### src/rtl/nim_input_conditioner_if.sv
// nim_input_conditioner_if: channel input, trigger configuration and conditioned outputs of one front-end channel
interface nim_input_conditioner_if #(
  parameter int HIST_LEN  = 8,
  parameter int DELAY_W   = 8,
  parameter int STRETCH_W = 64,
  parameter int CNT_W     = 32
);
  logic                 din;
  logic                 invert;
  logic [HIST_LEN-1:0]  trig_pattern;
  logic [HIST_LEN-1:0]  mask;
  logic [DELAY_W-1:0]   delay;
  logic [STRETCH_W-1:0] stretch;
  logic                 cnt_clear;
  logic                 trig_out;
  logic                 dout;
  logic [CNT_W-1:0]     trig_count;
  modport master (
    output din, invert, trig_pattern, mask, delay, stretch, cnt_clear,
    input  trig_out, dout, trig_count
  );
  modport slave (
    input  din, invert, trig_pattern, mask, delay, stretch, cnt_clear,
    output trig_out, dout, trig_count
  );
endinterface

### src/rtl/nim_input_conditioner.sv
// nim_input_conditioner: sync, invert, masked pattern match, programmable delay and stretch of one input channel
module nim_input_conditioner #(
  parameter int SYNC_STAGES = 2,
  parameter int HIST_LEN    = 8,
  parameter int DELAY_W     = 8,
  parameter int STRETCH_W   = 64,
  parameter int CNT_W       = 32
) (
  input logic clk,
  input logic reset,
  nim_input_conditioner_if.slave io
);
  localparam int DLEN = 2**DELAY_W - 1;
  logic [SYNC_STAGES-1:0] sync_q, sync_d;
  logic [HIST_LEN-1:0]    hist_q, hist_d;
  logic                   trig_q, trig_d;
  logic [DLEN-1:0]        sr_q, sr_d;
  logic [STRETCH_W-1:0]   cnt_q, cnt_d;
  logic [CNT_W-1:0]       count_q, count_d;
  logic                   tap;
  // the delay tap is combinational so a delay change is seen on the very next cycle
  always_comb begin
    sync_d  = {sync_q[SYNC_STAGES-2:0], io.din};
    hist_d  = {hist_q[HIST_LEN-2:0], sync_q[SYNC_STAGES-1] ^ io.invert};
    trig_d  = ((hist_q ^ io.trig_pattern) & io.mask) == '0;
    sr_d    = {sr_q[DLEN-2:0], trig_q};
    tap     = (io.delay == '0) ? trig_q : sr_q[io.delay - 1'b1];
    cnt_d   = tap ? ((io.stretch == '0) ? STRETCH_W'(1) : io.stretch)
                  : ((cnt_q != '0) ? cnt_q - 1'b1 : cnt_q);
    count_d = io.cnt_clear ? '0 : ((tap && count_q != '1) ? count_q + 1'b1 : count_q);
  end
  always_ff @(posedge clk) begin
    if (reset) begin
      sync_q  <= '0;
      hist_q  <= '0;
      trig_q  <= 1'b0;
      sr_q    <= '0;
      cnt_q   <= '0;
      count_q <= '0;
    end else begin
      sync_q  <= sync_d;
      hist_q  <= hist_d;
      trig_q  <= trig_d;
      sr_q    <= sr_d;
      cnt_q   <= cnt_d;
      count_q <= count_d;
    end
  end
  assign io.trig_out   = tap;
  assign io.dout       = cnt_q != '0;
  assign io.trig_count = count_q;
endmodule

### src/flat_wrapper.sv
// flat-port wrapper written by rule: the top's interface ports become plain ports
module nim_input_conditioner_flat 
#(
  parameter int SYNC_STAGES = 2,
  parameter int HIST_LEN    = 8,
  parameter int DELAY_W     = 8,
  parameter int STRETCH_W   = 64,
  parameter int CNT_W       = 32
)
  (clk, reset, io_din, io_invert, io_trig_pattern, io_mask, io_delay, io_stretch, io_cnt_clear, io_trig_out, io_dout, io_trig_count);
  nim_input_conditioner_if #(.HIST_LEN(HIST_LEN), .DELAY_W(DELAY_W), .STRETCH_W(STRETCH_W), .CNT_W(CNT_W)) io_i ();
  input logic clk;
  input logic reset;
  input wire logic [$bits(io_i.din)-1:0] io_din;
  input wire logic [$bits(io_i.invert)-1:0] io_invert;
  input wire logic [$bits(io_i.trig_pattern)-1:0] io_trig_pattern;
  input wire logic [$bits(io_i.mask)-1:0] io_mask;
  input wire logic [$bits(io_i.delay)-1:0] io_delay;
  input wire logic [$bits(io_i.stretch)-1:0] io_stretch;
  input wire logic [$bits(io_i.cnt_clear)-1:0] io_cnt_clear;
  output wire logic [$bits(io_i.trig_out)-1:0] io_trig_out;
  output wire logic [$bits(io_i.dout)-1:0] io_dout;
  output wire logic [$bits(io_i.trig_count)-1:0] io_trig_count;
  assign io_i.din = io_din;
  assign io_i.invert = io_invert;
  assign io_i.trig_pattern = io_trig_pattern;
  assign io_i.mask = io_mask;
  assign io_i.delay = io_delay;
  assign io_i.stretch = io_stretch;
  assign io_i.cnt_clear = io_cnt_clear;
  assign io_trig_out = io_i.trig_out;
  assign io_dout = io_i.dout;
  assign io_trig_count = io_i.trig_count;
  nim_input_conditioner #(.SYNC_STAGES(SYNC_STAGES), .HIST_LEN(HIST_LEN), .DELAY_W(DELAY_W), .STRETCH_W(STRETCH_W), .CNT_W(CNT_W)) u_core (.clk(clk), .reset(reset), .io(io_i));
endmodule
### config.mk
export PLATFORM = ihp-sg13g2
export DESIGN_NAME = nim_input_conditioner_flat
export DESIGN_NICKNAME = d
export VERILOG_FILES = /design/src/rtl/nim_input_conditioner_if.sv /design/src/rtl/nim_input_conditioner.sv /design/src/flat_wrapper.sv
export SDC_FILE = /design/constraint.sdc
export NUM_CORES = 1
export LEC_CHECK = 0
export BUFFER_PORTS_ARGS = -buffer_cell sg13g2_buf_2
export CORE_MARGIN = 22
export CORE_UTILIZATION = 30
export CTS_CLUSTER_DIAMETER = 200
export DETAILED_ROUTE_END_ITERATION = 10
export PLACE_DENSITY_LB_ADDON = 0.05
export SLEW_MARGIN = 20
export SYNTH_ARGS = -nofsm -noshare
export SYNTH_HDL_FRONTEND = slang
export SYNTH_SLANG_ARGS = --single-unit
### constraint.sdc
create_clock -name clk -period 1.95 [get_ports clk]
set_clock_uncertainty 0.15 [all_clocks]
set_input_delay 0.0975 -clock clk [delete_from_list [all_inputs] [get_ports clk]]
set_output_delay 0.0975 -clock clk [all_outputs]
set_load 0.005 [all_outputs]
==> results.yml <==
worst_setup_path:
  r2r_slack_ns: -0.42
  path_common_cell: "buf_1"
  startpoint_type: "register"
  critical_path_peak_fanout: 2
  slowest_stage: "dfrbpq_1"
  critPathKind: "reg -> reg"
  rr_startpoint: "u_core.sr_q[11]"
  worst_r2r_endpoint: "u_core.sr_q[12]"
  cp.required_ns: 1.96
  arrival_ns: 2.38
  ff2ff_path_depth: 29
  end_kind: "register"
  max_stage_delay_ns: 0.18
status:
  violations: "setup timing"
  status: "finished, violations left"
power_and_ir_drop:
  p_leak_nw: 3970
  p_clk_share_pct: 35.4
  p_sw_share_pct: 16.6
  internal-power_mw: 15.5
  combPwrFrac_pct: 9.0
  powerDensity_nw_per_um2: 439
  power_mw: 18.6
  p_sw_mw: 3.09
  p_seq_share_pct: 55.6
  peakVddDrop_v: 0.00832
synthesis:
  ys_ff_latch: 362
  synth_compound_area_share_pct: 5.69
  synth_mux_area_share_pct: 9.29
  yosysWarnings: 1
  synth_most_common_cell: "dfrbpq_1"
  synth-seq-area-share_pct: 57.2
  synth_top_cells_by_count: "dfrbpq_1 (362), nor2b_1 (284), a21oi_1 (78), buf_1 (74), nand3_1 (67)"
  avgSynthCellArea_um2: 20.2
  synthTopCellsByArea: "dfrbpq_1 (57%), nor2b_1 (8.3%), mux4_1 (5.9%), mux2_1 (3.4%), xnor2_1 (2.3%)"
  synth-simple-area-share_pct: 20.3
  syn_inst: 1538
  synth_comb_area_leader: "simple AND/OR/NAND/NOR gates"
  synth_xor_area_share_pct: 3.37
  yosys.area.top_type: "dfrbpq_1"
  synth_area_um2: 31000
  ys.flop_type: "dfrbpq_1"
  synthDistinctLibCells: 36
  yosys.area.top_type_share_pct: 57.2
placement:
  placed_cell_area_um2: 37600
  gp_congestion: 0.485
  dp_hpwl_mm: 50.9
  port_buffers: 126
  dp.cells: 2321
route:
  metal2_length_mm: 36.0
  drc: 0
  vias_per_cell: 5.23
  wl_per_cell_um: 26.4
  drt_iter0_drc: 448
  dr.pass1.iters: 6
  dr_wl_metal4_mm: 1.18
  wirelength_mm: 66.2
  num_vias: 13100
  routed.top_layer: "Metal4"
  wl_metal3_mm: 29.0
  postRouteAntennaNets: 0
cts:
  cts_buffer_depth: 3
  clock-sinks: 362
  htree_levels: 3
  cts_tree: "done"
  cts_made_buffers: 55
  insertion_delay_ns: 0.29
  root_buffer: "buf_16"
  cts.clk_slew.worst_paths_ns: 0.02
final_layout:
  drive_gt1_share_pct: 14.4
  final_cells: 2508
  num_antenna_cells: 0
  fill_cells: 6226
  final_area_um2: 42400
  layout.nets: 2600
  area_growth_pct: 36.9
global_route:
  grt-ovfl-total: 0
  grt_max_degree: 9
  grt_pass1_wl_mm: 99.9
  grt_pass1_vias: 14100
  antenna_found_initial: 0
  gr-usage-all-layers_pct: 6.47
floorplanning:
  num_rows: 84
  core_area_um2: 102000
  initial_core_util_pct: 30.4
  die_h_um: 365
  tap_cells: 0
  dieWidth_um: 365
  pin_count: 127
  die-area_um2: 134000
timing:
  finalHoldViolCount: 0
  report.final.setup_viol: 99
  drv_fanout: 0
  worst_slack_ns: -0.417
  maxSlewHeadroom_pct: 84.6
  rsz0062_at_grt: "yes"
  hold_slack_ns: 0.0639
  fin_crit_sh_pct: 121
  worst_slew_pin_slew_ns: 0.385
  period_minus_slack_ns: 2.37
  final_max_slew_viol_count: 0
  timing.fmax_mhz: 422
min_path:
  min_from: "reset"
  hold_class: "in -> reg"
  min_path_cells: 3
  hold_end: "u_core.sr_q[221]"
flow_run:
  maxCapViolCount: 0
[worst max-delay path by stage]
stage,startpoint,to,slack [ns],depth (start not counted)
6_report,u_core.sr_q[11],u_core.sr_q[12],-0.42,29
3_3_place_gp,io_delay[0],u_core.cnt_q[44],-0.65,16
2_1_floorplan,io_delay[0],u_core.io.trig_count[23],-0.12,13
5_1_grt,u_core.sr_q[11],u_core.sr_q[12],-0.59,29
3_5_place_dp,io_delay[0],u_core.cnt_q[56],-0.71,16
4_1_cts,u_core.sr_q[14],io_trig_out,-0.37,15
[state kept, by name (all words and copies together), names as in the netlist]
name / count
u_core.cnt_q: 64
u_core.hist_q: 8
u_core.io.trig_count: 32
u_core.sr_q: 255
u_core.sync_q: 2
u_core.trig_q: 1
[power groups by stage]
stage / clock network, mW / registers, mW / logic [mW]
floorplan: 0 / 10.4 / 0.919
global placement: 0 / 10.4 / 1.44
detailed placement: 0 / 10.4 / 1.44
CTS: 6.75 / 10.3 / 1.61
global route: 7.02 / 10.4 / 1.84
finish: 6.59 / 10.3 / 1.68
[per-stage QoR]
step           util [%]  setup TNS (ns)  setup slack [ns]
2_1_floorplan         -           -3.78            -0.119
3_3_place_gp       36.8          -57.46            -0.654
3_5_place_dp       36.8          -58.84            -0.712
4_1_cts            41.0          -22.54            -0.372
5_1_grt            41.6          -36.83            -0.588
6_report           41.6          -22.44            -0.417
[final cells by class]
| class | instances | area, um2 | share of cell area [%] |
|---|---|---|---|
| flip-flops and latches | 362 | 17800 | 41.8 |
| multi-input cells | 1032 | 12100 | 28.6 |
| repair buffers | 667 | 7110 | 16.8 |
| clock buffers | 58 | 2630 | 6.20 |
| tie cells | 362 | 2630 | 6.19 |
| inverters | 27 | 178 | 0.419 |
[per-layer routing]
layer,track usage [%],up-vias
Metal5,0,-
Metal4,0.0733,0
Metal3,10.4,115
Metal2,16.0,5764
Metal1,-,7244
[cells by family (layout without fill, tap and decap cells)]
| family | count (synthesis) | after routing |
|---|---|---|
| xor+xnor | 72 | 72 |
| mux | 106 | 106 |
| compound gates | 177 | 177 |
| buf+inv | 143 | 752 |
| flops | 362 | 362 |
| other cells | 1 | 362 |
| simple gates | 677 | 677 |
[critical path, delay by kind of cell (launching register included)]
| family | cells | cell delay, ns |
|---|---|---|
| DFF | 1 | 0.18 |
| buffers and inverters | 28 | 1.84 |
| and+or+nand+nor | 1 | 0.08 |
[what timing repair did]
item,4_1_cts,5_1_grt
setup buffers,36,44
endpoints found under the hold margin,71,0
endpoints found under the setup margin,98,98
gates resized for setup,48,43
hold buffers,70,0
pin swaps,37,60
[cells in the final DEF (no fill, tap or decap), types with 24 or more instances in the layout]
cell	instances
a21oi_1	66
and2_1	34
buf_1	345
buf_16	66
buf_2	172
buf_8	55
dfrbpq_1	352
dlygate4sd3_1	70
inv_1	25
mux2_1	56
mux4_1	48
nand2_1	50
nand2b_1	26
nand3_1	67
nor2_1	62
nor2b_1	280
nor3_1	24
nor4_1	27
o21ai_1	61
tiehi	362
xnor2_1	50
Power figures use the tool's default switching activity.
